$ cat config.mk
export PLATFORM = ihp-sg13g2
export DESIGN_NAME = reg_fwd_scoreboard
export DESIGN_NICKNAME = d
export VERILOG_FILES = /design/src/rtl/reg_fwd_scoreboard.sv
export SDC_FILE = /design/constraint.sdc
export NUM_CORES = 1
export LEC_CHECK = 0
export ABC_AREA = 1
export ABC_CLOCK_PERIOD_IN_PS = 2500
export BUFFER_PORTS_ARGS = -buffer_cell sg13g2_buf_1
export CORE_MARGIN = 20
export CORE_UTILIZATION = 40
export CTS_CLUSTER_DIAMETER = 150
export DETAILED_ROUTE_END_ITERATION = 8
export PLACE_DENSITY = 0.66
export SKIP_LAST_GASP = 1
export SYNTH_ARGS = -nofsm -noshare
export SYNTH_HDL_FRONTEND = slang
export SYNTH_SLANG_ARGS = --single-unit
$ cat constraint.sdc
create_clock -name clk_i -period 2.5 [get_ports clk_i]
set_input_delay 0.5 -clock clk_i [delete_from_list [all_inputs] [get_ports clk_i]]
set_output_delay 0.5 -clock clk_i [all_outputs]
set_load 0.05 [all_outputs]
$ cat src/rtl/reg_fwd_scoreboard.sv
// Decode-stage operand forwarding, long-latency busy scoreboard and hazard stall; combinational
// forwarding/stall, busy updates one edge later. Optional stall counter behind FWD_STALL_CNT_EN.
// Backpressure: stall_ao holds decode; the scoreboard never self-clears.
package reg_fwd_pkg;
    typedef struct packed {
        logic [4:0]  rd;
        logic [31:0] rd_data;
        logic        rf_wr_en;
        logic        valid;
        logic        mem_read;
    } data_fwd_t;
endpackage

module reg_fwd_scoreboard
    import reg_fwd_pkg::*;
#(
    parameter int NUM_RS     = 2,
    parameter int NUM_STAGES = 2,
    parameter int NUM_REGS   = 32
) (
    input  logic                     clk_i,
    input  logic                     rst_ni,
    input  data_fwd_t                stage_i [NUM_STAGES],
    input  logic [NUM_RS-1:0][4:0]   rs_i,
    input  logic [NUM_RS-1:0][31:0]  rs_data_i,
    input  logic [NUM_RS-1:0]        rs_used_i,
    input  logic                     issue_valid_i,
    input  logic                     issue_long_i,
    input  logic [4:0]               issue_rd_i,
    input  logic                     issue_wr_en_i,
    input  logic                     lw_done_i,
    input  logic [4:0]               lw_rd_i,
    input  logic [31:0]              lw_data_i,
    output logic [NUM_RS-1:0][31:0]  rs_data_ao,
    output logic                     load_use_hazard_ao,
    output logic                     stall_ao,
`ifdef FWD_STALL_CNT_EN
    output logic [15:0]              stall_cnt_o,
`endif
    output logic [NUM_REGS-1:0]      busy_o
);

    logic [NUM_REGS-1:0] busy_q;
    logic [31:0]         busy_ext;
    logic [NUM_RS-1:0]   raw_busy;
    logic [NUM_RS-1:0]   lw_hit;
    logic                waw_busy;
    logic                set_en;

    // Indices are 5 bits wide, so widen the scoreboard to 32 for safe lookup.
    assign busy_ext = 32'(busy_q);
    assign busy_o   = busy_q;

    always_comb begin
        load_use_hazard_ao = 1'b0;
        for (int p = 0; p < NUM_RS; p++) begin
            rs_data_ao[p] = rs_data_i[p];
            lw_hit[p]     = 1'b0;
            raw_busy[p]   = 1'b0;
            if (rs_used_i[p] && rs_i[p] != 5'd0) begin
                lw_hit[p]   = lw_done_i && (lw_rd_i == rs_i[p]);
                raw_busy[p] = busy_ext[rs_i[p]] && !lw_hit[p];
                if (lw_hit[p])
                    rs_data_ao[p] = lw_data_i;
                // Oldest first so the youngest matching stage overwrites last.
                for (int s = NUM_STAGES - 1; s >= 0; s--) begin
                    if (stage_i[s].valid && stage_i[s].rf_wr_en && stage_i[s].rd == rs_i[p]) begin
                        rs_data_ao[p] = stage_i[s].rd_data;
                        if (s == 0 && stage_i[s].mem_read)
                            load_use_hazard_ao = 1'b1;
                    end
                end
            end
        end
    end

    assign waw_busy = issue_valid_i && issue_wr_en_i && (issue_rd_i != 5'd0) &&
                      busy_ext[issue_rd_i] && !(lw_done_i && lw_rd_i == issue_rd_i);

    assign stall_ao = issue_valid_i && (load_use_hazard_ao || (|raw_busy) || waw_busy);
    assign set_en   = issue_valid_i && !stall_ao && issue_long_i && issue_wr_en_i;

    // Set takes priority over clear: a reissue to the same rd owns the register.
    always_ff @(posedge clk_i or negedge rst_ni) begin
        if (!rst_ni) begin
            busy_q <= '0;
        end else begin
            for (int r = 1; r < NUM_REGS; r++) begin
                if (set_en && issue_rd_i == 5'(r))
                    busy_q[r] <= 1'b1;
                else if (lw_done_i && lw_rd_i == 5'(r))
                    busy_q[r] <= 1'b0;
            end
        end
    end

`ifdef FWD_STALL_CNT_EN
    always_ff @(posedge clk_i or negedge rst_ni) begin
        if (!rst_ni)
            stall_cnt_o <= 16'd0;
        else if (stall_ao && stall_cnt_o != 16'hFFFF)
            stall_cnt_o <= stall_cnt_o + 16'd1;
    end
`endif

endmodule

$ cat ihp-sg13g2_excerpts/config.mk
# Some lines of ihp-sg13g2/config.mk
# The design's config.mk overrides what is set with ?=.
export DONT_USE_CELLS += \
sg13g2_lgcp_1 \
sg13g2_sighold \
sg13g2_slgcp_1 \
sg13g2_dfrbp_2
export MIN_ROUTING_LAYER    ?= Metal2
export MAX_ROUTING_LAYER    ?= Metal5
$ cat ihp-sg13g2_excerpts/tech.lef
# Some lines of ihp-sg13g2/lef/sg13g2_tech.lef
LAYER Metal2
  TYPE ROUTING ;
  DIRECTION VERTICAL ;
  PITCH 0.48 ;
  WIDTH 0.20 ;
END Metal2
LAYER Metal3
  TYPE ROUTING ;
  DIRECTION HORIZONTAL ;
  PITCH 0.42 ;
  WIDTH 0.20 ;
END Metal3
LAYER Metal4
  TYPE ROUTING ;
  DIRECTION VERTICAL ;
  PITCH 0.48 ;
  WIDTH 0.20 ;
END Metal4
LAYER Metal5
  TYPE ROUTING ;
  DIRECTION HORIZONTAL ;
  PITCH 0.42 ;
  WIDTH 0.20 ;
END Metal5
# Some lines of ihp-sg13g2/lef/sg13g2_stdcell.lef
SITE CoreSite
  CLASS CORE ;
  SIZE 0.48 BY 3.78 ;
END CoreSite
$ cat ihp-sg13g2_excerpts/setRC.tcl
# Some lines of ihp-sg13g2/setRC.tcl
# Resistance in kohm and capacitance in pF, per um of wire. Final timing uses extracted values instead.
set_layer_rc -layer Metal2 -resistance 2.53519E-03 -capacitance 1.69121E-04
set_layer_rc -layer Metal3 -resistance 1.54329E-03 -capacitance 1.82832E-04
set_layer_rc -layer Metal4 -resistance 6.31424E-04 -capacitance 1.66454E-04
set_layer_rc -layer Metal5 -resistance 6.84051E-04 -capacitance 8.57431E-05
set_wire_rc -signal -resistance 2.07259E-03 -capacitance 1.73072E-04
set_wire_rc -clock -resistance 2.48603E-03 -capacitance 1.44812E-04
$ cat ihp-sg13g2_excerpts/cells.lib
/* Parts of the Liberty data used for synthesis and timing (excerpt, values as in the source). It
   holds, for a selection of cell families, the type with the most total area after synthesis of the
   first run. Some cells of the worst setup path after layout of the first run are included. Delay
   tables are given for some arcs of that path, cut to the rows and columns near its slews and
   loads. Of an arc's conditions, only those that set its delay on the path are kept. Further tables
   are examples, with their first few index points only. Everything else is left out. */
/* ihp-sg13g2/lib/sg13g2_stdcell_typ_1p20V_25C.lib */
library (sg13g2_stdcell_typ_1p20V_25C) {
  delay_model : table_lookup;
  capacitive_load_unit (1,pf);
  leakage_power_unit : "1pW";
  time_unit : "1ns";
  voltage_unit : "1V";
  nom_temperature : 25;
  nom_voltage : 1.2;
  operating_conditions (sg13g2_stdcell_typ_1p20V_25C) {
    process : 1;
    temperature : 25;
    voltage : 1.2;
  }
  power_lut_template (POWER_7x7ds1) {
    variable_1 : input_transition_time;
    variable_2 : total_output_net_capacitance;
  }
  lu_table_template (TIMING_DELAY_7x7ds1) {
    variable_1 : input_net_transition;
    variable_2 : total_output_net_capacitance;
  }
  cell (sg13g2_a21oi_1) {
    area : 9.072;
    cell_leakage_power : 114.477;
    pin (Y) {
      direction : "output";
      function : "!((A1*A2)+B1)";
      max_capacitance : 0.3;
      timing () {
        related_pin : "A1";
        timing_sense : negative_unate;
        timing_type : combinational;
        cell_fall (TIMING_DELAY_7x7ds1) {
          index_1 ("0.0966, 0.174");
          index_2 ("0.001, 0.0234");
          values ( \
            "0.0686326, 0.176287", \
            "0.0868663, 0.213236" \
          );
        }
      }
    }
    pin (A1) {
      direction : "input";
      capacitance : 0.00301392;
    }
    pin (A2) {
      direction : "input";
      capacitance : 0.00304949;
    }
    pin (B1) {
      direction : "input";
      capacitance : 0.00287829;
    }
  }
  cell (sg13g2_buf_1) {
    area : 7.2576;
    pin (X) {
      direction : "output";
      function : "A";
      max_capacitance : 0.3;
      timing () {
        related_pin : "A";
        timing_sense : positive_unate;
        timing_type : combinational;
        cell_rise (TIMING_DELAY_7x7ds1) {
          index_1 ("0.0186, 0.0966");
          index_2 ("0.001, 0.0234, 0.039, 0.0648");
          values ( \
            "0.0497009, 0.115315, 0.158891, 0.230819", \
            "0.0829743, 0.149228, 0.192875, 0.26469" \
          );
        }
      }
    }
    pin (A) {
      direction : "input";
      capacitance : 0.00226339;
    }
  }
  cell (sg13g2_buf_8) {
    area : 23.5872;
    pin (X) {
      direction : "output";
      function : "A";
      max_capacitance : 2.4;
      timing () {
        related_pin : "A";
        timing_sense : positive_unate;
        timing_type : combinational;
        cell_rise (TIMING_DELAY_7x7ds1) {
          index_1 ("0.0966, 0.174");
          index_2 ("0.001, 0.1872, 0.312");
          values ( \
            "0.0936785, 0.167695, 0.211413", \
            "0.118276, 0.194256, 0.23788" \
          );
        }
      }
    }
    pin (A) {
      direction : "input";
      capacitance : 0.00856578;
    }
  }
  cell (sg13g2_dfrbpq_1) {
    area : 48.9888;
    cell_leakage_power : 510.516;
    pin (Q) {
      direction : "output";
      function : "IQ";
      max_capacitance : 0.3;
    }
    pin (CLK) {
      direction : "input";
      capacitance : 0.00276968;
    }
    pin (D) {
      direction : "input";
      capacitance : 0.00141962;
    }
    pin (RESET_B) {
      direction : "input";
      capacitance : 0.00508666;
    }
    ff (IQ,IQN) {
      clear : "RESET_B'";
      clocked_on : "CLK";
      next_state : "D";
    }
  }
  cell (sg13g2_nand2_1) {
    area : 7.2576;
    cell_leakage_power : 81.2456;
    pin (Y) {
      direction : "output";
      function : "!(A*B)";
      max_capacitance : 0.3;
      internal_power () {
        related_pin : "B";
        rise_power (POWER_7x7ds1) {
          index_1 ("0.0186, 0.0966");
          index_2 ("0.001, 0.0234, 0.039");
          values ( \
            "0.00191815, 0.00206323, 0.00203896", \
            "0.00176814, 0.00192937, 0.00193448" \
          );
        }
      }
    }
    pin (A) {
      direction : "input";
      capacitance : 0.00288593;
    }
    pin (B) {
      direction : "input";
      capacitance : 0.00297812;
    }
  }
  cell (sg13g2_nand4_1) {
    area : 10.8864;
    pin (Y) {
      direction : "output";
      function : "!(A*B*C*D)";
      max_capacitance : 0.3;
      timing () {
        related_pin : "C";
        timing_sense : negative_unate;
        timing_type : combinational;
        cell_fall (TIMING_DELAY_7x7ds1) {
          index_1 ("0.0186, 0.0966, 0.174");
          index_2 ("0.001, 0.0234");
          values ( \
            "0.0791897, 0.257114", \
            "0.10484, 0.287102", \
            "0.122763, 0.31317" \
          );
        }
      }
    }
    pin (A) {
      direction : "input";
      capacitance : 0.00287103;
    }
    pin (B) {
      direction : "input";
      capacitance : 0.00301034;
    }
    pin (C) {
      direction : "input";
      capacitance : 0.00302907;
    }
    pin (D) {
      direction : "input";
      capacitance : 0.00299934;
    }
  }
  cell (sg13g2_nor4_2) {
    area : 21.7728;
    pin (Y) {
      direction : "output";
      function : "!(A+B+C+D)";
      max_capacitance : 0.6;
      timing () {
        related_pin : "D";
        timing_sense : negative_unate;
        timing_type : combinational;
        cell_rise (TIMING_DELAY_7x7ds1) {
          index_1 ("0.0966, 0.174");
          index_2 ("0.001, 0.0468, 0.078");
          values ( \
            "0.0865372, 0.365531, 0.550956", \
            "0.10441, 0.392836, 0.578081" \
          );
        }
      }
    }
    pin (A) {
      direction : "input";
      capacitance : 0.00575888;
    }
    pin (B) {
      direction : "input";
      capacitance : 0.00571716;
    }
    pin (C) {
      direction : "input";
      capacitance : 0.00567206;
    }
    pin (D) {
      direction : "input";
      capacitance : 0.00553397;
    }
  }
  cell (sg13g2_o21ai_1) {
    area : 9.072;
    cell_leakage_power : 126.64;
    pin (Y) {
      direction : "output";
      function : "!((A1+A2)*B1)";
      max_capacitance : 0.3;
      timing () {
        related_pin : "B1";
        timing_sense : negative_unate;
        timing_type : combinational;
        when : "(!A1 * A2)";
        cell_rise (TIMING_DELAY_7x7ds1) {
          index_1 ("0.0186, 0.0966");
          index_2 ("0.001, 0.0234, 0.039");
          values ( \
            "0.0262113, 0.103863, 0.156151", \
            "0.049992, 0.147256, 0.200681" \
          );
        }
      }
    }
    pin (A1) {
      direction : "input";
      capacitance : 0.00337155;
    }
    pin (A2) {
      direction : "input";
      capacitance : 0.0033406;
    }
    pin (B1) {
      direction : "input";
      capacitance : 0.00320963;
    }
  }
  cell (sg13g2_xnor2_1) {
    area : 14.5152;
    pin (Y) {
      direction : "output";
      function : "!(A^B)";
      max_capacitance : 0.3;
      timing () {
        related_pin : "A";
        timing_sense : positive_unate;
        timing_type : combinational;
        when : "B";
        cell_rise (TIMING_DELAY_7x7ds1) {
          index_1 ("0.0966, 0.174, 0.3294");
          index_2 ("0.001, 0.0234, 0.039");
          values ( \
            "0.10391, 0.172873, 0.216345", \
            "0.125105, 0.195179, 0.238819", \
            "0.155739, 0.228027, 0.271689" \
          );
        }
      }
    }
    pin (A) {
      direction : "input";
      capacitance : 0.00562179;
    }
    pin (B) {
      direction : "input";
      capacitance : 0.00508831;
    }
  }
}
## Use of the excerpt's cells after synthesis of the first run

Cells by type:

| cell | number | total area (um^2) |
|---|---|---|
| nand2_1 | 271 | 1,966.8 |
| o21ai_1 | 186 | 1,687.4 |
| a21oi_1 | 179 | 1,623.9 |
| dfrbpq_1 | 31 | 1,518.7 |
| buf_8 | 11 | 259.5 |
| buf_1 | 30 | 217.7 |
| xnor2_1 | 13 | 188.7 |
| nand4_1 | 3 | 32.7 |
| other types (24) | 449 | 3,646.8 |
| all cells | 1,173 | 11,142.1 |

## Worst setup path after layout of the first run, arc by arc

Extracted parasitics: loads include the wires, and delays are computed at the effective capacitance, not at the whole load.

| launch | value |
|---|---|
| kind | input to output |
| input arrival | 0.5000 ns |

Arc by arc:

| cell | arc | transitions | input wire delay (ns) | slew at the input (ns) | fanout | output load (pF) | arc delay (ns) |
|---|---|---|---|---|---|---|---|
| buf_1 | A->X | rise->rise | 0.0001 | 0.0002 | 4 | 0.0329 | 0.1335 |
| xnor2_1 | A->Y | rise->rise | 0.0005 | 0.1396 | 1 | 0.0053 | 0.1290 |
| nand4_1 | C->Y | rise->fall | 0.0000 | 0.0824 | 1 | 0.0078 | 0.1550 |
| nor4_2 | D->Y | fall->rise | 0.0001 | 0.1238 | 1 | 0.0084 | 0.1386 |
| buf_4 | A->X | rise->rise | 0.0001 | 0.1393 | 8 | 0.0490 | 0.1688 |
| buf_1 | A->X | rise->rise | 0.0012 | 0.0667 | 8 | 0.0390 | 0.1797 |
| a21oi_1 | A1->Y | rise->fall | 0.0002 | 0.1642 | 1 | 0.0053 | 0.1085 |
| o21ai_1 | B1->Y | fall->rise | 0.0001 | 0.0737 | 1 | 0.0039 | 0.0548 |
| nand2_1 | A->Y | rise->fall | 0.0000 | 0.0823 | 1 | 0.0091 | 0.0884 |
| o21ai_1 | B1->Y | fall->rise | 0.0001 | 0.0711 | 1 | 0.0108 | 0.0817 |
| buf_8 | A->X | rise->rise | 0.0001 | 0.1501 | 1 | 0.0547 | 0.1321 |

| at the end point | value |
|---|---|
| arrival time | 1.8735 ns |
| data required time | 2.0000 ns |
| path slack | 0.1265 ns |

==> results.txt, run 1 <==
Hold Path Class - flop to flop
PD cells - 151 mW/mm2
Vias - 8997
Syn Nets - 1377
Mapped Area - 0.0111 mm2
Total die area - 0.0428 mm2
H-tree lvl count - 3
Worst path required time - 2000 ps
# fillers - 1680
Synth Warn # - 1
Top FF cell, synth - dfrbpq_1
CP Capture Type - output port
Largest net degree at the start of global routing - 9
Max reg flops - 31
CTS tree - done
First-pass GRT wire length - 60700 um
Share of the synthesized area in the top cell type - 17.7%
Global Route Usage Sum - 12.5%
Post-CTS Setup Repair Bufs - 0
GRT Metal3 Usage - 20.4%
Max cap viols - 0
Tmin final - 2370 ps
IO buf count - 299
Post-DP HPWL - 37000 um
Period utilisation layout - 94.9%
Non-filler cells, final - 1532
Hold buffers post-CTS - 0
Post-synth top cells - 271 x nand2_1, 186 x o21ai_1, 179 x a21oi_1
Yosys top cell by area - nand2_1
Via density - 5.87
Clock Skew - 5.30 ps
RSZ-0062 raised after global routing - no
Vias in the first global route - 8569
Drt wl/cell - 27.5 um
Gr ovfl total - 0
Final core occ - 54.9%
Post-synthesis sequential area ratio - 13.6%
# Taps - 0
Multi-input logic area - 0.00765 mm2
Internal power - 1.40 mW
Comb power frac - 47.3%
Seq pwr share - 34.8%
Chip Width - 207 um
# IOs - 302
Initial antenna violation count - 0
#FFs+latches synth - 31
Worst-Margin Slew - 353 ps
Most numerous cell in the Yosys netlist - nand2_1
P_sw - 0.839 mW
Antenna-violating nets left - 0
Setup crit start - rs_i[9]
Final Hold Violating Endpoints - 0
Residual DRC - 0
WS Path Type - primary input to output port
IR drop worst, VDD - 0.00383 V
Post-synth cell types - 32
Synthesized netlist cell count - 1173
Core area - 0.0271 mm2
Max-fanout violation count - 0
Reg-to-reg startpoint - busy_o[16]
Layout area overhead - 33.3%
Share of cells above drive strength 1 - 10.1%
Metal4 Use GR - 0.315%
DP Cell Count - 1522
Initial DRT Pass Iterations - 4
Crit start category - primary input
Max-slew headroom - 85.9%
Register area - 0.00152 mm2
Hold slack - 305 ps
Clock power frac - 17.9%
Total design power - 2.24 mW
Clk buf depth - 2
CP Max Fanout - 8
Metal2 Use GR - 30.6%
Die Span Y - 207 um
Clk Tree Root Cell - buf_8
Routed WL - 42100 um
Final setup fails - 0
Clk slew on worst S/H paths - 20 ps
Starting density of the core - 41.2%
Diode count - 0
Setup TNS Final - 0 ps
Worst endpoint data arrival time - 1870 ps
Avg Synthesized Cell Area - 9.50 um2
Fmax - 0.421 GHz
Final net count - 1737
DRT iter0 DRCs - 597
Status - complete, no violations
Num CTS Buffers - 9
Hold path startpoint - busy_o[14]
Clock Sinks - 31
Worst-Skew Late Latency - 170 ps
GP Congestion - 0.603
Row Count - 43
Slew Limit Fails - 0
Switching Share - 37.4%
Synth area leaders - nand2_1 18%, o21ai_1 15%, a21oi_1 15%
Lkg Pwr - 848 nW
Grt peak-use layer - Metal2
==> power groups by stage <==
stage / Combinational [mW] / Clock, mW / Sequential, mW
global route: 1.14 / 0.425 / 0.785
global placement: 1.04 / 0 / 0.785
CTS: 1.05 / 0.404 / 0.780
floorplan: 0.536 / 0 / 0.843
finish: 1.06 / 0.401 / 0.780
detailed placement: 1.05 / 0 / 0.786
==> layer usage <==
layer / routed length, um / vias up / part of all wire, %
Metal1: - / 4532 / -
Metal2: 20600 / 4090 / 49
Metal3: 19100 / 375 / 45
Metal4: 2440 / 0 / 5.8
Metal5: 0 / - / 0
==> area by class of cell <==
cell class / instances / area share [%]
Tie cell: 1 / 0.0489
Clock buffer: 9 / 1.43
Clock inverter: 1 / 0.0367
Timing Repair Buffer: 438 / 30.7
Multi-Input combinational cell: 897 / 51.5
Sequential cell: 31 / 10.2
Inverter: 155 / 6.02
==> metrics by stage <==
step / setup WS, ps / instance area [um2]
finish: 126 / 14900
global route: 6.33 / 14900
CTS: 50.1 / 14800
detailed placement: -50.4 / 14600
global placement: 44.2 / 14600
floorplan: 402 / 11100
==> kinds of logic after synthesis <==
group,after synthesis,synth area share (%)
other cells,1,0.0651
flops,31,13.6
simple gates,509,35.9
compound gates,371,30.4
xor+xnor,17,2.21
buf+inv,244,17.8
==> timing repair <==
action / 4_1_cts / 5_1_grt
resized for setup: 2 / 12
pin swaps: 0 / 2
setup endpoints to repair: 5 / 56
==> worst paths after layout <==
check | endpoint | cells after the start | slack [ps]
max in group asynchronous | busy_o[27] | 3 | 1380
min in group asynchronous | busy_o[6] | 1 | 610
min reg2reg | busy_o[14] | 2 | 300
max | rs_data_ao[58] | 11 | 130
max reg2reg | busy_o[31] | 14 | 870
min | busy_o[14] | 2 | 300
==> critical path, stage by stage <==
cell and delay (ps):
buf_1 130, xnor2_1 130, nand4_1 150, nor4_2 140, buf_4 170, buf_1 180, a21oi_1 110, o21ai_1 50
nand2_1 90, o21ai_1 80, buf_8 130
==> layout by cell type (no fill, tap or decap) <==
cell type	instances
a21o_1	1
a21oi_1	179
a21oi_2	1
a221oi_1	1
a22oi_1	3
and2_1	1
buf_1	330
buf_2	22
buf_4	7
buf_8	88
dfrbpq_1	31
inv_1	140
inv_2	10
inv_4	6
nand2_1	271
nand2_2	11
nand2b_1	6
nand3_1	83
nand3b_1	3
nand4_1	3
nor2_1	105
nor2_2	2
nor2b_1	10
nor2b_2	3
nor3_1	7
nor3_2	3
nor4_2	1
o21ai_1	186
tielo	1
xnor2_1	13
xor2_1	4
(Power assumes the default switching activity.)
==> run 2, diff against run 1 <==
--- a/config.mk
+++ b/config.mk
@@ -12,6 +12,7 @@
 export CORE_UTILIZATION = 40
 export CTS_CLUSTER_DIAMETER = 150
 export DETAILED_ROUTE_END_ITERATION = 8
+export GPL_TIMING_DRIVEN = 0
 export PLACE_DENSITY = 0.66
 export SKIP_LAST_GASP = 1
 export SYNTH_ARGS = -nofsm -noshare
==> results.txt, run 2 (synthesis gave the netlist of run 1 again) <==
Max-slew headroom - 83.3%
Fmax - 0.401 GHz
Chip Width - 207 um
# IOs - 302
Initial antenna violation count - 0
R2r worst-path depth - 16
First-pass GRT wire length - 70200 um
RSZ-0062 raised after global routing - yes
Final setup fails - 0
DRT iter0 DRCs - 821
CP Capture Type - output port
H-tree lvl count - 3
Worst path required time - 2000 ps
Final Hold Violating Endpoints - 0
Status - complete, no violations
IO buf count - 286
Starting density of the core - 41.2%
Core area - 0.0271 mm2
PD cells - 141 mW/mm2
Max-fanout violation count - 0
Antenna-violating nets left - 0
Via density - 6.31
Final net count - 1777
Post-route design area - 0.0160 mm2
Hold depth - 2
Period utilisation layout - 99.8%
CP Max Fanout - 8
Clk buf depth - 2
Post-DP HPWL - 41500 um
Num CTS Buffers - 9
DR WL Metal4 - 4990 um
Hold slack - 311 ps
Commonest non-fill, non-tap cells in the layout - 305 x buf_1, 270 x nand2_1, 186 x o21ai_1, 147 x a21oi_1, 140 x inv_1
Residual DRC - 0
Clk Tree Root Cell - buf_8
Max cap viols - 0
Area after DPL - 0.0138 mm2
Slew Limit Fails - 0
Commonest non-fill, non-tap cell in the layout - buf_1
Gr ovfl total - 0
Layout area overhead - 43.3%
Clock Skew - 2.91 ps
Global Route Usage Sum - 14.8%
Drt wl/cell - 32.2 um
CTS tree - done
Vias in the first global route - 9356
Vias - 9915
Worst-Margin Slew - 418 ps
Crit start category - primary input
Clk slew on worst S/H paths - 20 ps
Total die area - 0.0428 mm2
Hold Path Class - flop to flop
Routed Metal3 length - 23300 um
Lkg Pwr - 792 nW
Clock Sinks - 31
Routed WL - 50600 um
Tmin final - 2490 ps
Die Span Y - 207 um
Diode count - 0
Share of cells above drive strength 1 - 16.3%
Hold buffers post-CTS - 0
Metal2 WL - 22200 um
# Taps - 0
WS Path Type - primary input to output port
Largest net degree at the start of global routing - 9
Row Count - 43
IR drop worst, VDD - 0.00465 V
GP Congestion - 0.593
Max reg flops - 31
Worst endpoint data arrival time - 1990 ps
Worst-Skew Late Latency - 170 ps
Initial DRT Pass Iterations - 5
==> run 2: cell types whose count changed in the layout (fill, tap and decap cells not counted), moves of 4 or more <==
cell,previous run,this run
buf_16,0,20
nor2_2,2,6
nor2_1,105,101
buf_2,22,43
a21oi_2,1,33
a21oi_1,179,147
buf_8,88,50
buf_4,7,69
buf_1,330,305
==> run 2: layout make-up <==
| cell class | count | area (um2) |
|---|---|---|
| fillers | 1679 | 11100 |
| multi-input cells | 897 | 7850 |
| repair buffers | 392 | 4080 |
| flip-flops and latches | 31 | 1520 |
| plain buffers | 86 | 1400 |
| inverters | 155 | 898 |
| clock buffers | 9 | 212 |
| tie cells | 1 | 7.26 |
| clock inverters | 1 | 5.44 |
==> run 2: worst max-delay path: stages <==
cell and delay, ps:
buf_8 70, buf_16 80, buf_8 70, buf_8 80
nand2_1 40, nand4_1 170, nor4_2 150, buf_2 140
buf_8 100, buf_16 80, buf_16 70, a21oi_2 50
o21ai_1 50, nand2_1 70, o21ai_1 70, buf_4 180
==> run 2: per-layer routing <==
metal,up-vias,track usage [%],share of wire [%]
Metal2,4620,34.5,44
Metal1,4613,-,-
Metal4,21,1.68,9.9
Metal5,-,0,0.28
Metal3,661,24.3,46
==> run 2: what timing repair did <==
action	4_1_cts	5_1_grt
setup endpoints to repair	69	65
setup buffers	13	15
pin swaps	9	15
resized for setup	270	58
hold endpoints to repair	0	0
==> run 2: per-stage QoR <==
step                total power, mW  cells  util (%)  TNS, ps  worst slack [ps]
CTS                            2.21   1561      57.3     -215             -18.8
finish                         2.25   1572      59.0        0              5.40
global placement               1.68   1459      48.8    -2590             -77.9
floorplan                      1.38   1173         -        0               402
global route                   2.34   1572      59.0    -1300             -57.3
detailed placement             1.71   1538      50.9   -51240              -869
==> run 2: final timing paths <==
| kind | slack (ps) | startpoint | end |
|---|---|---|---|
| min | 310 | busy_o[10] | busy_o[10] |
| min in group asynchronous | 700 | rst_ni | busy_o[29] |
| min reg2reg | 310 | busy_o[10] | busy_o[10] |
| max | 5 | rs_i[5] | rs_data_ao[34] |
| max in group asynchronous | 1200 | rst_ni | busy_o[10] |
| max reg2reg | 810 | busy_o[25] | busy_o[29] |
==> run 2: where the power goes <==
part | total (mW) | switching, mW | internal [mW]
combinational | 1.06 | 0.692 | 0.371
sequential | 0.781 | 0.0439 | 0.737
clock | 0.405 | 0.140 | 0.264
total | 2.25 | 0.876 | 1.37
==> run 3, diff against run 2 <==
--- a/config.mk
+++ b/config.mk
@@ -8,12 +8,14 @@
 export ABC_AREA = 1
 export ABC_CLOCK_PERIOD_IN_PS = 2500
 export BUFFER_PORTS_ARGS = -buffer_cell sg13g2_buf_1
-export CORE_MARGIN = 20
+export CORE_MARGIN = 22
 export CORE_UTILIZATION = 40
 export CTS_CLUSTER_DIAMETER = 150
 export DETAILED_ROUTE_END_ITERATION = 8
 export GPL_TIMING_DRIVEN = 0
+export HOLD_SLACK_MARGIN = 0.06
 export PLACE_DENSITY = 0.66
+export REMOVE_ABC_BUFFERS = 1
 export SKIP_LAST_GASP = 1
 export SYNTH_ARGS = -nofsm -noshare
 export SYNTH_HDL_FRONTEND = slang
==> results.txt, run 3 (synthesis gave the netlist of run 1 again) <==
Vias in the first global route - 8927
Lkg Pwr - 852 nW
Commonest non-fill, non-tap cells in the layout - 280 x buf_1, 270 x nand2_1, 186 x o21ai_1, 178 x a21oi_1, 139 x inv_1
Core area - 0.0271 mm2
Row Count - 43
Total die area - 0.0445 mm2
CTS tree - done
Final core occ - 53.4%
Clk buf depth - 2
FF-to-FF End - busy_o[10]
Slew Limit Fails - 0
Worst-Skew Late Latency - 170 ps
Status - complete, no violations
Initial antenna violation count - 0
# Taps - 0
PD cells - 150 mW/mm2
Hold path startpoint - busy_o[15]
Crit start category - primary input
Diode count - 0
Routed Metal3 length - 21500 um
CP Capture Type - output port
Switching Share - 39.2%
First-pass GRT wire length - 65200 um
Via density - 6.26
GP Congestion - 0.692
Residual DRC - 0
Die Span Y - 211 um
Worst-Margin Slew - 334 ps
Final setup fails - 0
Largest net degree at the start of global routing - 9
Starting density of the core - 41.2%
Vias - 9525
Final WS setup - 43.8 ps
Routed WL - 45500 um
Drt wl/cell - 29.9 um
Final net count - 1726
Max-fanout violation count - 0
Commonest non-fill, non-tap cell in the layout - buf_1
DR WL Metal4 - 3280 um
Max-slew headroom - 86.7%
Seq pwr share - 35.9%
Clock power frac - 18.9%
# IOs - 302
WS Path Type - primary input to output port
Clock Sinks - 31
Post-DP HPWL - 37700 um
Antenna-violating nets left - 0
Clk slew on worst S/H paths - 20 ps
CP Max Fanout - 7
Setup TNS Final - 0 ps
Clock Skew - 3.55 ps
Metal2 WL - 20600 um
Worst endpoint data arrival time - 1960 ps
Hold Path Class - flop to flop
Fmax - 0.407 GHz
R2r worst-path depth - 15
Share of cells above drive strength 1 - 13.3%
P_sw - 0.850 mW
Max reg flops - 31
Worst Hold End - busy_o[15]
Non-filler cells, final - 1521
Final Hold Violating Endpoints - 0
Layout area overhead - 29.7%
Tmin final - 2460 ps
Total design power - 2.17 mW
# fillers - 1746
Gr ovfl total - 0
Hold buffers post-CTS - 0
IR drop worst, VDD - 0.00386 V
Period utilisation layout - 98.2%
Hold depth - 2
RSZ-0062 raised after global routing - yes
Global Route Usage Sum - 12.9%
Initial DRT Pass Iterations - 4
Area after DPL - 0.0131 mm2
DRT iter0 DRCs - 758
Clk Tree Root Cell - buf_8
H-tree lvl count - 3
DP Cell Count - 1508
R2R Setup Slk - 710 ps
Setup crit start - lw_rd_i[1]
Pre-CTS WS - -756 ps
Post-route design area - 0.0145 mm2
Num CTS Buffers - 9
Reg-to-reg startpoint - busy_o[18]
IO buf count - 299
Internal power - 1.32 mW
Chip Width - 211 um
Hold slack - 311 ps
Max cap viols - 0
Worst path required time - 2000 ps
Comb power frac - 45.2%
[run 3: cell count changes in the layout (fill, tap and decap cells not counted), sizes merged]
cell,before,now
buf,487,436
[run 3: metal layers]
layer,GRT usage (%),vias to the layer above,part of all wire [%]
Metal4,0.736,8,7.2
Metal3,21.5,471,47
Metal5,0,-,0.11
Metal1,-,4503,-
Metal2,30.2,4543,45
[run 3: layout make-up]
class / count / area [um2] / area share (%)
multi-input combinational: 897 / 7690 / 53.2
timing repair buffer: 427 / 4120 / 28.5
sequential: 31 / 1520 / 10.5
inverter: 155 / 900 / 6.23
clock buffer: 9 / 212 / 1.47
tie: 1 / 7.26 / 0.0502
clock inverter: 1 / 5.44 / 0.0377
[run 3: worst max-delay path by stage]
stage                     cells after the start        endpoint
after floorplan                               8  rs_data_ao[32]
after global placement                       10  rs_data_ao[32]
after detailed placement                     17        stall_ao
after CTS                                    15  rs_data_ao[30]
after global routing                         15   rs_data_ao[7]
final                                        15   rs_data_ao[7]
[run 3: critical path, stage by stage]
cell and delay [ps]:
buf_1 170, inv_2 90, nand2_1 50, nand3_1 130
nor2_2 110, nand2_2 60, buf_4 100, buf_2 120
buf_1 120, nand2_1 50, o21ai_1 50, o21ai_1 100
nand2_1 80, o21ai_1 70, buf_4 170
[run 3: power groups by stage]
stage               clock network [mW]  registers (mW)  logic [mW]
finish                           0.410           0.778       0.983
floorplan                            0           0.843       0.477
CTS                              0.411           0.778       0.939
global route                     0.435           0.783        1.05
global placement                     0           0.783       0.847
detailed placement                   0           0.783       0.877
[run 3: timing repair]
item,4_1_cts,5_1_grt
cloned,0,0
endpoints found under the setup margin,97,81
hold endpoints to repair,0,0
setup buffers,6,4
resized for setup,195,79
pin swaps,4,7
